[config.mk]
export PLATFORM = asap7
export DESIGN_NAME = ldr_str_memory_unit
export DESIGN_NICKNAME = d
export VERILOG_FILES = /design/src/rtl/pipeline_pkg.sv /design/src/rtl/memory_pipeline_unit.sv /design/src/rtl/ldr_str_memory_unit.sv
export SDC_FILE = /design/constraint.sdc
export NUM_CORES = 1
export LEC_CHECK = 0
export ABC_CLOCK_PERIOD_IN_PS = 210
export BUFFER_PORTS_ARGS = -buffer_cell BUFx2_ASAP7_75t_R
export CAP_MARGIN = 10
export CELL_PAD_IN_SITES_DETAIL_PLACEMENT = 2
export CELL_PAD_IN_SITES_GLOBAL_PLACEMENT = 2
export CORE_AREA = 1.2 1.2 11.9 12.1
export CORNER = BC
export DETAILED_ROUTE_END_ITERATION = 10
export DIE_AREA = 0 0 13.1 13.3
export PLACE_DENSITY = 0.89
export SLEW_MARGIN = 20
export SYNTH_ARGS = -nofsm -noshare
export SYNTH_HDL_FRONTEND = slang
export SYNTH_HIERARCHICAL = 1
export SYNTH_MINIMUM_KEEP_SIZE = 0
export SYNTH_SLANG_ARGS = --single-unit
[constraint.sdc]
# times in ps, capacitances in fF
create_clock -name clk -period 210 [get_ports clk]
set_clock_uncertainty 15 [all_clocks]
set_input_delay 42 -clock clk [delete_from_list [all_inputs] [get_ports clk]]
set_output_delay 42 -clock clk [all_outputs]
set_load 3 [all_outputs]
[src/rtl/pipeline_pkg.sv]
// Shared pipeline definitions: instruction field bounds, LDR/STR decode and
// the memory-stage state encoding.
package pipeline_pkg;

    localparam int unsigned OPC_MSB = 31;
    localparam int unsigned OPC_LSB = 25;
    localparam int unsigned RT_MSB  = 15;
    localparam int unsigned RT_LSB  = 12;
    localparam int unsigned OPC_W   = OPC_MSB - OPC_LSB + 1;
    localparam int unsigned RT_W    = RT_MSB - RT_LSB + 1;
    localparam int unsigned INSTR_W = 32;
    localparam int unsigned PC_W    = 7;

    typedef enum logic [0:0] {
        IDLE   = 1'b0,
        ACCESS = 1'b1
    } mem_state_t;

    function automatic logic is_ldr(input logic [OPC_W-1:0] op);
        return (op[6:4] == 3'b110) || (op[6:3] == 4'b1000);
    endfunction

    function automatic logic is_str(input logic [OPC_W-1:0] op);
        return (op[6:4] == 3'b111) || (op[6:3] == 4'b1001);
    endfunction

endpackage

[src/rtl/memory_pipeline_unit.sv]
// Enable-gated instr/pc stage register; exposes the opcode and rt fields of
// the held instruction.
module memory_pipeline_unit
    import pipeline_pkg::*;
(
    input  logic               clk_i,
    input  logic               rst_n_i,
    input  logic               en_i,
    input  logic [INSTR_W-1:0] instr_i,
    input  logic [PC_W-1:0]    pc_i,
    output logic [INSTR_W-1:0] instr_o,
    output logic [PC_W-1:0]    pc_o,
    output logic [OPC_W-1:0]   opcode_o,
    output logic [RT_W-1:0]    rt_o
);

    logic [INSTR_W-1:0] instr_q;
    logic [PC_W-1:0]    pc_q;

    // Stage register: loads only on an accepted instruction, otherwise holds.
    always_ff @(posedge clk_i) begin
        if (!rst_n_i) begin
            instr_q <= {INSTR_W{1'b0}};
            pc_q    <= {PC_W{1'b0}};
        end else if (en_i) begin
            instr_q <= instr_i;
            pc_q    <= pc_i;
        end else begin
            instr_q <= instr_q;
            pc_q    <= pc_q;
        end
    end

    assign instr_o  = instr_q;
    assign pc_o     = pc_q;
    assign opcode_o = instr_q[OPC_MSB:OPC_LSB];
    assign rt_o     = instr_q[RT_MSB:RT_LSB];

endmodule

[src/rtl/ldr_str_memory_unit.sv]
// Memory-access stage: accepts instructions from execute, runs LDR/STR through
// a req/ack handshake with timeout, and retires each one to writeback.
module ldr_str_memory_unit
    import pipeline_pkg::*;
#(
    parameter int unsigned ACK_TIMEOUT = 16
) (
    input  logic               clk,
    input  logic               rst_n,
    input  logic [INSTR_W-1:0] instr_in,
    input  logic [PC_W-1:0]    pc_in,
    input  logic               valid_in,
    output logic               stall_out,
    output logic               mem_req,
    output logic               mem_w_en,
    input  logic               mem_ack,
    output logic [INSTR_W-1:0] instr_out,
    output logic [PC_W-1:0]    pc_out,
    output logic [OPC_W-1:0]   opcode,
    output logic [RT_W-1:0]    rt,
    output logic               valid_out,
    output logic               mem_err
);

    localparam int unsigned CNT_W = $clog2(ACK_TIMEOUT + 1);
    localparam logic [CNT_W-1:0] CNT_LAST = CNT_W'(ACK_TIMEOUT - 1);

    mem_state_t         state_q, state_d;
    logic [CNT_W-1:0]   cnt_q, cnt_d;
    logic               valid_q, valid_d;
    logic               err_q, err_d;
    logic               w_en_q, w_en_d;
    logic               req_s;
    logic               stall_s;
    logic               accept_s;
    logic               mem_op_s;
    logic [OPC_W-1:0]   in_op_s;

    assign in_op_s  = instr_in[OPC_MSB:OPC_LSB];
    assign mem_op_s = is_ldr(in_op_s) || is_str(in_op_s);
    assign accept_s = valid_in && !stall_s;

    // State, timeout counter and retire pulse registers.
    always_ff @(posedge clk) begin
        if (!rst_n) begin
            state_q <= IDLE;
            cnt_q   <= {CNT_W{1'b0}};
            valid_q <= 1'b0;
            err_q   <= 1'b0;
            w_en_q  <= 1'b0;
        end else begin
            state_q <= state_d;
            cnt_q   <= cnt_d;
            valid_q <= valid_d;
            err_q   <= err_d;
            w_en_q  <= w_en_d;
        end
    end

    // Next state: an ack on the timeout cycle wins over the abort.
    always_comb begin
        state_d = state_q;
        cnt_d   = cnt_q;
        valid_d = 1'b0;
        err_d   = 1'b0;
        w_en_d  = w_en_q;
        case (state_q)
            IDLE: begin
                if (accept_s && mem_op_s) begin
                    state_d = ACCESS;
                    cnt_d   = {CNT_W{1'b0}};
                    w_en_d  = is_str(in_op_s);
                end else if (accept_s) begin
                    valid_d = 1'b1;
                end else begin
                    valid_d = 1'b0;
                end
            end
            ACCESS: begin
                cnt_d = cnt_q + CNT_W'(1);
                if (mem_ack) begin
                    state_d = IDLE;
                    valid_d = 1'b1;
                end else if (cnt_q == CNT_LAST) begin
                    state_d = IDLE;
                    valid_d = 1'b1;
                    err_d   = 1'b1;
                end else begin
                    state_d = ACCESS;
                end
            end
            default: begin
                state_d = IDLE;
                cnt_d   = {CNT_W{1'b0}};
            end
        endcase
    end

    // Outputs decoded from the state register only.
    always_comb begin
        req_s   = 1'b0;
        stall_s = 1'b0;
        case (state_q)
            IDLE: begin
                req_s   = 1'b0;
                stall_s = 1'b0;
            end
            ACCESS: begin
                req_s   = 1'b1;
                stall_s = 1'b1;
            end
            default: begin
                req_s   = 1'b0;
                stall_s = 1'b0;
            end
        endcase
    end

    memory_pipeline_unit u_stage (
        .clk_i    (clk),
        .rst_n_i  (rst_n),
        .en_i     (accept_s),
        .instr_i  (instr_in),
        .pc_i     (pc_in),
        .instr_o  (instr_out),
        .pc_o     (pc_out),
        .opcode_o (opcode),
        .rt_o     (rt)
    );

    assign stall_out = stall_s;
    assign mem_req   = req_s;
    assign mem_w_en  = req_s & w_en_q;
    assign valid_out = valid_q;
    assign mem_err   = err_q;

endmodule

==> out/qor.csv, run 1 <==
stage,metric,value,unit
status,outcome,finished clean,
global_routing,grt_pass1_vias,2517,
global_routing,grt_max_degree,43,
clock_tree,clkLatencyLatePin,43,ps
die,placementRows,39,
timing,setup_viol,0,
clock_tree,h-tree-depth,2,
pwr,power.density,17600,mW/mm²
worst_setup_path,timing.critical_path.fanout_max,8,
placed_design,placedCellCount,427,
drt,drt-pass1-iter-count,2,
clock_tree,ctsRootBufferMaster,BUFx4_ASAP7_75t_R,
timing,worstMarginPinSlew,80.6,ps
die,core_region_area,112,µm²
timing,setup_ws,15.5,ps
timing,timing.final.max_slew_violations,0,
logic_synthesis,synth_top_cell_area_share,42.2,%
clock_tree,cts.sinks,48,
logic_synthesis,synth.largest_area_cell,DFFHQNx1_ASAP7_75t_R,
worst_setup_path,setup.worst_path.class,reg -> out,
timing,hold-worst-slack,3.42,ps
worst_hold_path,hp-class,in -> reg,
logic_synthesis,synth.cell_area,33.1,µm²
pwr,leakage_power,25.2,nW
pwr,power.switching_fraction,27.7,%
logic_synthesis,synth-warning-count,33,
drt,drt_via_density,5.24,
timing,hold_viol,0,
logic_synthesis,syn_avg_cell_area,0.121,µm²
worst_setup_path,timing.critical_path.to_type,output port,
layout,finish.utilization,36.8,%
global_routing,groute.usage.overall,5.15,%
drt,drt_iter0_drc,25,
global_routing,grt_pass1_wl,1160,µm
pwr,ir_drop,4320,µV
logic_synthesis,syn-num-nets,318,
layout,final.fill_count,730,
clock_tree,tritoncts_clock_tree,done,
worst_setup_path,critical_path.startpoint_type,flip-flop,
logic_synthesis,asyncSetResetFlopFracSynth,0,%
worst_setup_path,worstPathArrival,138,ps
layout,fin_cells,436,
drt,ant_nets,0,
timing,fin_crit,195,ps
global_routing,globalRouteOverflowTotal,0,
die,die_h,13.3,µm
pwr,combinational_share_of_power,21.5,%
drt,m3WireLength,317,µm
logic_synthesis,netlist_instances,275,
die,design.portCount,98,
clock_tree,clock_path_buffers,2,
drt,vias,2285,
timing,relSlewSlack,74.8,%
drt,wl_m4,60,µm
pwr,power.share.sequential,52.2,%
logic_synthesis,synth-seq-cells,48,
timing,fin_crit_sh,92.6,%
layout,finish.net_count,400,
logic_synthesis,synth_top_flop_cell,DFFHQNx1_ASAP7_75t_R,
drt,detail_route.wl_per_cell,1.65,µm
logic_synthesis,yosysSeqAreaShare,42.2,%
clock_tree,cts.clk_slew.worst_paths,21,ps
logic_synthesis,most_frequent_cell_after_synthesis,INVx1_ASAP7_75t_R,
die,start_util,29.6,%
placed_design,dp_slack,33.3,ps
clock_tree,cts_buffers,5,
logic_synthesis,synth.cells.most_frequent,"INVx1_ASAP7_75t_R, DFFHQNx1_ASAP7_75t_R, NOR2x1_ASAP7_75t_R",
placed_design,dp_hpwl,575,µm
layout,areaGrowthSynthToFinish,24.5,%
die,die-width,13.1,µm
logic_synthesis,yosys-top-cells-area,"DFFHQNx1_ASAP7_75t_R, OA21x2_ASAP7_75t_R, NOR2x1_ASAP7_75t_R, AND2x2_ASAP7_75t_R, INVx1_ASAP7_75t_R",
logic_synthesis,synth_cell_types,23,
placed_design,portBuffers,97,
placed_design,gp_congestion,0.492,
pwr,switchingPower,0.202,mW
timing,setup_tns,0,ps
pwr,power.share.clock,26.2,%
timing,achievable-frequency,5.14,GHz
pwr,power_report.internal_total,0.526,mW
worst_setup_path,required,153,ps
timing,grt_setup_unrepaired,no,
drt,wl_m2,290,µm
drt,drt_wl_total,720,µm
layout,antenna_cells_inserted,0,
drt,drcViolationCount,0,
die,dieArea,174,µm²
layout,proportion_of_layout_cells_with_a_drive_suffix_above_1,55.3,%
run,cap_viol_max_count,0,
## area by class of cell
cell class | instances | area (µm²) | area share, %
multi-input combinational | 150 | 14.2 | 34.5
tap | 78 | 2.27 | 5.51
clock buffer | 8 | 0.773 | 1.87
inverter | 50 | 2.29 | 5.55
sequential | 48 | 14.0 | 34.0
timing repair buffer | 102 | 7.68 | 18.6
## critical path: stages, from the launching register on
cell and delay [ps]:
DFFHQNx2_ASAP7_75t_R 45, BUFx3_ASAP7_75t_R 22, INVx8_ASAP7_75t_R 9, BUFx2_ASAP7_75t_R 17
## per-layer routing
layer	track usage, %	share of wire, %	vias up
M6	0	0	0
M7	0	0	-
M2	10.3	40	1129
M4	2.58	8.3	56
M1	-	-	986
M5	2.59	7.1	0
M3	9.86	44	114
## sequential cells by signal (all words and copies together), names as in the netlist
register         flops
mem_err              1
cnt_q                5
w_en_q               1
state_q              1
u_stage/pc_o         7
u_stage/instr_o     32
valid_out            1
## power by group through the flow
stage | Sequential (mW) | Combinational [mW] | Clock [mW]
after detailed placement | 0.393 | 0.158 | 0
after global routing | 0.381 | 0.166 | 0.206
after global placement | 0.393 | 0.156 | 0
final | 0.380 | 0.157 | 0.191
after CTS | 0.380 | 0.159 | 0.196
after floorplan | 0.391 | 0.120 | 0
## cells in the final DEF, fill, tap and decap left out, drive strengths merged
cell type and n:
AO21 4, AO211 1, OR4 1, NAND2 3, OA21 40, OAI21 2
AOI21 1, INV 50, OA211 3, NOR2 42, XOR2 1, OR3 1
AND4 1, AO32 3, AND2 41, BUF 110, AND3 6, DFFHQN 48
## logic make-up after synthesis
| family | share of synthesized area, % |
|---|---|
| and+or+nand+nor | 25.2 |
| buffers and inverters | 14.9 |
| AOI/OAI and AO/OA | 17.2 |
| DFF | 42.2 |
| xor gates and xnor gates | 0.484 |
## stage by stage
step | cell area (µm²) | power [mW]
after floorplan | 33.1 | 0.512
after global placement | 40.4 | 0.549
after detailed placement | 40.4 | 0.551
after CTS | 41.1 | 0.735
after global routing | 41.2 | 0.752
final | 41.2 | 0.727
## repair_timing
action / 4_1_cts / 5_1_grt
setup buffers: 0 / 1
hold buffers: 0 / 0
setup endpoints to repair: 0 / 2
resized for setup: 0 / 1
## final timing paths
check / from / endpoint / slack (ps) / depth (start not counted)
worst max-delay path: state_q / stall_out / 15 / 3
worst min-delay path: mem_ack / mem_err / 3 / 3
worst max register to register: state_q / u_stage/instr_o[16] / 24 / 5
worst min register to register: cnt_q[4] / mem_err / 26 / 1
Power figures use the tool's default switching activity.
==> run 2, diff against run 1 <==
--- a/config.mk
+++ b/config.mk
@@ -10,14 +10,12 @@
 export CAP_MARGIN = 10
 export CELL_PAD_IN_SITES_DETAIL_PLACEMENT = 2
 export CELL_PAD_IN_SITES_GLOBAL_PLACEMENT = 2
-export CORE_AREA = 1.2 1.2 11.9 12.1
+export CORE_AREA = 1.2 1.2 11.5 11.7
 export CORNER = BC
 export DETAILED_ROUTE_END_ITERATION = 10
-export DIE_AREA = 0 0 13.1 13.3
+export DIE_AREA = 0 0 12.7 12.9
 export PLACE_DENSITY = 0.89
 export SLEW_MARGIN = 20
 export SYNTH_ARGS = -nofsm -noshare
 export SYNTH_HDL_FRONTEND = slang
-export SYNTH_HIERARCHICAL = 1
-export SYNTH_MINIMUM_KEEP_SIZE = 0
 export SYNTH_SLANG_ARGS = --single-unit
==> out/qor.csv, run 2 <==
stage,metric,value,unit
status,outcome,finished clean,
layout,areaGrowthSynthToFinish,26.3,%
logic_synthesis,syn_avg_cell_area,0.128,µm²
layout,most-common-layout-cells,"BUFx2_ASAP7_75t_R, INVx1_ASAP7_75t_R, DFFHQNx1_ASAP7_75t_R",
drt,drt-pass1-iter-count,3,
worst_hold_path,min_path_cells,2,
worst_setup_path,worstPathArrival,144,ps
run,cap_viol_max_count,0,
worst_hold_path,hold_path_startpoint,instr_in[9],
logic_synthesis,synth_cell_types,26,
timing,setup_tns,0,ps
logic_synthesis,yosys-top-cells-area,"DFFHQNx1_ASAP7_75t_R, OA211x2_ASAP7_75t_R, OR2x2_ASAP7_75t_R, INVx1_ASAP7_75t_R, BUFx2_ASAP7_75t_R",
pwr,ir_drop,3420,µV
logic_synthesis,synth.cell_area,30.9,µm²
die,dieArea,164,µm²
logic_synthesis,synth_top_flop_cell,DFFHQNx1_ASAP7_75t_R,
die,die-width,12.7,µm
timing,hold-worst-slack,3.22,ps
clock_tree,cts_buffers,5,
die,start_util,29.5,%
clock_tree,cts.clk_slew.worst_paths,32,ps
timing,worstMarginPinSlew,74.0,ps
global_routing,globalRouteOverflowTotal,0,
global_routing,grt_pass1_wl,1170,µm
pwr,leakage_power,23.4,nW
worst_hold_path,worstHoldEndpoint,u_stage.instr_o[9],
drt,ant_nets,0,
logic_synthesis,syn-num-nets,284,
layout,layout.cells.most_common,BUFx2_ASAP7_75t_R,
layout,final.fill_count,663,
drt,detail_route.wl_per_cell,1.85,µm
placed_design,gp_congestion,0.510,
clock_tree,post_cts_hold_buffer_count,0,
die,die_h,12.9,µm
logic_synthesis,synth-seq-cells,48,
die,design.portCount,98,
global_routing,grt_max_degree,45,
logic_synthesis,netlist_instances,241,
worst_setup_path,timing.rr.end,u_stage.instr_o[7],
logic_synthesis,asyncSetResetFlopFracSynth,0,%
timing,hold_viol,0,
drt,vias,2318,
worst_hold_path,hp-class,in -> reg,
clock_tree,clkLatencyLatePin,42,ps
layout,proportion_of_layout_cells_with_a_drive_suffix_above_1,60.0,%
layout,antenna_cells_inserted,0,
clock_tree,ctsRootBufferMaster,BUFx2_ASAP7_75t_R,
logic_synthesis,synth-warning-count,1,
worst_setup_path,regToRegStartpoint,state_q,
drt,drt_wl_total,740,µm
logic_synthesis,most_frequent_cell_after_synthesis,INVx1_ASAP7_75t_R,
pwr,power.density,18500,mW/mm²
placed_design,portBuffers,97,
logic_synthesis,synth_top_cell_area_share,45.3,%
clock_tree,tritoncts_clock_tree,done,
layout,finish.net_count,367,
timing,achievable-frequency,4.99,GHz
worst_setup_path,timing.critical_path.to_type,output port,
clock_tree,h-tree-depth,2,
logic_synthesis,synth.cells.most_frequent,"INVx1_ASAP7_75t_R, DFFHQNx1_ASAP7_75t_R, OA211x2_ASAP7_75t_R",
global_routing,groute.usage.overall,5.55,%
worst_setup_path,r2r_cells,5,
layout,largest_register_ffs,32,
timing,fin_crit_sh,95.5,%
logic_synthesis,yosysSeqAreaShare,45.3,%
timing,setup_viol,0,
clock_tree,cts.sinks,48,
worst_setup_path,critical_path.startpoint_type,flip-flop,
timing,grt_setup_unrepaired,no,
timing,relSlewSlack,76.9,%
die,placementRows,38,
placed_design,dp_hpwl,590,µm
drt,drcViolationCount,0,
worst_setup_path,setup.worst_path.class,reg -> out,
drt,drt_via_density,5.78,
logic_synthesis,synth.largest_area_cell,DFFHQNx1_ASAP7_75t_R,
timing,fin_crit,201,ps
placed_design,placedCellCount,392,
clock_tree,clock_path_buffers,2,
worst_setup_path,timing.critical_path.fanout_max,8,
timing,timing.final.max_slew_violations,0,
worst_setup_path,required,153,ps
die,core_region_area,105,µm²
drt,drt_iter0_drc,41,
worst_setup_path,timing.reg2reg.setup_slack,44,ps
global_routing,grt_pass1_vias,2453,
layout,fin_cells,401,
[run 2: cell types whose count changed in the layout (fill, tap and decap cells not counted), sizes merged, moves of 2 or more]
cell and change:
AND2 -38, AO21 -3, NAND2 +5, OR3 +2
AOI221 +2, NOR2 -39, OA21 -38, OA211 +37
OR2 +34, INV +2
[run 2: where the power goes]
group	switching, mW	internal [mW]
clock network	0.109	0.0559
logic	0.0890	0.0872
registers	0.00852	0.371
total	0.207	0.514
[run 2: worst max-delay path, stage by stage, from the launching register on]
cell                  delay (ps)
DFFHQNx1_ASAP7_75t_R          43
BUFx3_ASAP7_75t_R             22
INVx2_ASAP7_75t_R             15
BUFx2_ASAP7_75t_R             20
[run 2: per-stage QoR]
step / setup WS [ps] / instance area (µm²) / utilization [%] / total power [mW]
after floorplan: 56.7 / 30.9 / - / 0.519
after global placement: 38.7 / 38.3 / 36.5 / 0.568
after detailed placement: 37.4 / 38.3 / 36.5 / 0.571
after CTS: 8.65 / 39.0 / 37.2 / 0.730
after global routing: 2.72 / 39.0 / 37.2 / 0.744
final: 9.42 / 39.0 / 37.2 / 0.721
[run 2: cell type report]
cell class | instances | area (µm²) | area share, %
Inverter | 52 | 2.29 | 5.87
Multi-Input combinational cell | 114 | 12.2 | 31.3
Timing Repair Buffer | 103 | 7.65 | 19.6
Clock buffer | 8 | 0.627 | 1.61
Sequential cell | 48 | 14.0 | 35.9
Tap cell | 76 | 2.22 | 5.68
[run 2: timing repair]
item | CTS | global route
resized for setup | 0 | 0
setup endpoints to repair | 2 | 0
setup buffers | 1 | 0
[run 2: how the worst max path moves through the flow]
stage	from	endpoint	slack, ps
6_report	state_q	mem_req	9
4_1_cts	state_q	mem_req	9
5_1_grt	state_q	stall_out	3
3_5_place_dp	valid_in	u_stage.instr_o[12]	37
2_1_floorplan	state_q	u_stage.instr_o[1]	57
3_3_place_gp	valid_in	u_stage.instr_o[11]	39
[run 2: logic make-up after synthesis]
kind of cell	Yosys count	synth area share, %
AO/OA/AOI/OAI	53	21.3
AND/OR/NAND/NOR	60	17.8
XOR/XNOR	1	0.520
flip-flops	48	45.3
buffers and inverters	79	15.1
[run 2: routing by layer]
metal	global-route usage [%]	wire length (µm)
M5	3.06	62
M2	11.0	282
M3	11.0	341
M7	0	0
M4	2.16	53
M6	0	0
==> run 3, diff against run 2 <==
--- a/config.mk
+++ b/config.mk
@@ -5,16 +5,18 @@
 export SDC_FILE = /design/constraint.sdc
 export NUM_CORES = 1
 export LEC_CHECK = 0
+export ABC_AREA = 1
 export ABC_CLOCK_PERIOD_IN_PS = 210
 export BUFFER_PORTS_ARGS = -buffer_cell BUFx2_ASAP7_75t_R
 export CAP_MARGIN = 10
 export CELL_PAD_IN_SITES_DETAIL_PLACEMENT = 2
 export CELL_PAD_IN_SITES_GLOBAL_PLACEMENT = 2
-export CORE_AREA = 1.2 1.2 11.5 11.7
+export CORE_AREA = 1.2 1.2 11.6 11.8
 export CORNER = BC
 export DETAILED_ROUTE_END_ITERATION = 10
-export DIE_AREA = 0 0 12.7 12.9
-export PLACE_DENSITY = 0.89
+export DIE_AREA = 0 0 12.8 13
+export PLACE_DENSITY = 0.88
+export SKIP_CTS_REPAIR_TIMING = 1
 export SLEW_MARGIN = 20
 export SYNTH_ARGS = -nofsm -noshare
 export SYNTH_HDL_FRONTEND = slang
==> out/qor.csv, run 3 <==
stage,metric,value,unit
worst_setup_path,critical_path.max_stage_delay,44,ps
timing,worstMarginPinSlew,79.0,ps
pwr,leakage_power,22.6,nW
logic_synthesis,synth_cell_types,17,
worst_setup_path,crit_chain,BUFx3 > INVx2 > BUFx2,
pwr,ir_drop,5120,µV
layout,finish.utilization,37.3,%
logic_synthesis,synth-simple-area-share,6.13,%
clock_tree,clkLatencyLatePin,42,ps
clock_tree,cts_buffers,5,
timing,hold-worst-slack,5.67,ps
placed_design,portBuffers,97,
placed_design,dp_hpwl,576,µm
timing,grt_setup_unrepaired,no,
layout,layout.cells.most_common,BUFx2_ASAP7_75t_R,
timing,achievable-frequency,4.96,GHz
timing,setup_tns,0,ps
global_routing,grt_max_degree,40,
logic_synthesis,yosys-top-cells-area,"DFFHQNx1_ASAP7_75t_R, OA21x2_ASAP7_75t_R, INVx1_ASAP7_75t_R, BUFx2_ASAP7_75t_R, AOI21x1_ASAP7_75t_R",
logic_synthesis,compound_cell_area_share_of_the_yosys_netlist,32.9,%
timing,fin_crit,201,ps
die,placementRows,38,
layout,proportion_of_layout_cells_with_a_drive_suffix_above_1,59.6,%
layout,fin_cells,405,
die,start_util,28.8,%
worst_setup_path,timing.critical_path.to_type,output port,
layout,most-common-layout-cells,"BUFx2_ASAP7_75t_R, OA21x2_ASAP7_75t_R, INVx1_ASAP7_75t_R",
logic_synthesis,largest_family_of_logic_cells_by_synthesized_area,compound AO/OA/AOI/OAI gates,
drt,detail_route.wl_per_cell,1.80,µm
worst_setup_path,setup.worst_path.class,reg -> out,
status,outcome,finished clean,
worst_setup_path,worstPathArrival,144,ps
logic_synthesis,netlist_instances,243,
logic_synthesis,adder_cell_share_of_the_synthesized_area,0,%
die,die-width,12.8,µm
worst_setup_path,timing.critical_path.max_delay_family,buffers and inverters,
drt,drcViolationCount,0,
logic_synthesis,syn_avg_cell_area,0.125,µm²
timing,hold_viol,0,
global_routing,grt_pass1_wl,1150,µm
layout,antenna_cells_inserted,0,
logic_synthesis,syn-num-nets,286,
die,design.portCount,98,
logic_synthesis,synth-seq-cells,48,
drt,drt_wl_total,728,µm
logic_synthesis,synth_top_flop_cell,DFFHQNx1_ASAP7_75t_R,
layout,final.fill_count,664,
clock_tree,h-tree-depth,2,
timing,fin_crit_sh,95.9,%
drt,vias,2239,
logic_synthesis,synth_top_cell_area_share,46.0,%
global_routing,globalRouteOverflowTotal,0,
logic_synthesis,yosysSeqAreaShare,46.0,%
layout,finish.net_count,371,
worst_setup_path,critical_path.slowest_cell,DFFHQNx1_ASAP7_75t_R,
worst_setup_path,required,153,ps
worst_setup_path,timing.critical_path.fanout_max,7,
clock_tree,ctsRootBufferMaster,BUFx2_ASAP7_75t_R,
run,cap_viol_max_count,0,
placed_design,gp_congestion,0.524,
logic_synthesis,synth.largest_area_cell,DFFHQNx1_ASAP7_75t_R,
timing,relSlewSlack,75.3,%
worst_setup_path,critical_path.startpoint_type,flip-flop,
placed_design,detailed_place.area,38.0,µm²
logic_synthesis,most_frequent_cell_after_synthesis,OA21x2_ASAP7_75t_R,
global_routing,grt_pass1_vias,2336,
layout,final_area,39.5,µm²
layout,areaGrowthSynthToFinish,29.8,%
clock_tree,clock_path_buffers,2,
clock_tree,tritoncts_clock_tree,done,
timing,timing.final.max_slew_violations,0,
drt,ant_nets,0,
logic_synthesis,synth.cells.most_frequent,"OA21x2_ASAP7_75t_R, INVx1_ASAP7_75t_R, DFFHQNx1_ASAP7_75t_R",
logic_synthesis,yosys.area_share.xor_xnor,0,%
logic_synthesis,synth.cell_area,30.4,µm²
placed_design,dp_slack,20.6,ps
logic_synthesis,asyncSetResetFlopFracSynth,0,%
clock_tree,cts.clk_slew.worst_paths,34,ps
die,core_region_area,106,µm²
drt,drt_iter0_drc,35,
die,dieArea,166,µm²
die,die_h,13,µm
pwr,report.power.total,0.855,mW
worst_setup_path,path_buf_inv,3,
logic_synthesis,synth-warning-count,1,
timing,setup_viol,0,
pwr,power.density,21600,mW/mm²
timing,setup_ws,8.58,ps
clock_tree,cts.sinks,48,
drt,drt-pass1-iter-count,3,
layout,largest_register_ffs,32,
global_routing,groute.usage.overall,5.41,%
placed_design,placedCellCount,395,
drt,drt_via_density,5.53,
worst_hold_path,hp-class,in -> reg,
run 3: final timing paths:
check	from	end	slack [ps]	depth (start not counted)
min reg2reg	w_en_q	w_en_q	25	1
max reg2reg	state_q	u_stage.instr_o[28]	35	4
min	instr_in[12]	u_stage.instr_o[12]	6	3
max	state_q	stall_out	9	3
run 3: cells by family after synthesis:
logic type,after synthesis
AOI/OAI and AO/OA,97
buffers and inverters,78
DFF,48
and+or+nand+nor,20
run 3: per-layer routing:
layer  vias to the layer above  global-route usage [%]  wire length (µm)
M7                           -                       0                 0
M6                           0                       0                 0
M5                           0                    2.29                44
M4                          47                    2.88                69
M3                         119                    9.95               310
M2                        1155                    11.5               304
M1                         918                       -                 -
run 3: final cells by class:
| class | count | area, µm² | area share [%] |
|---|---|---|---|
| Timing Repair Buffer | 104 | 7.73 | 19.6 |
| Inverter | 52 | 2.32 | 5.87 |
| Clock buffer | 8 | 1.36 | 3.43 |
| Sequential cell | 48 | 14.0 | 35.4 |
| Tap cell | 76 | 2.22 | 5.61 |
| Multi-Input combinational cell | 117 | 11.9 | 30.1 |
run 3: power breakdown:
| part | internal [mW] | leakage [nW] | total, mW | switching, mW |
|---|---|---|---|---|
| Combinational | 0.0900 | 13.7 | 0.184 | 0.0940 |
| Clock | 0.171 | 1.22 | 0.292 | 0.121 |
| Sequential | 0.371 | 7.73 | 0.378 | 0.00766 |
| Total | 0.632 | 22.6 | 0.855 | 0.223 |
run 3: worst register-to-register path, delay by kind of cell (launching register included):
kind	cells	stage delay [ps]
compound gates	1	37
buf+inv	2	54
flops	1	45
simple gates	1	16
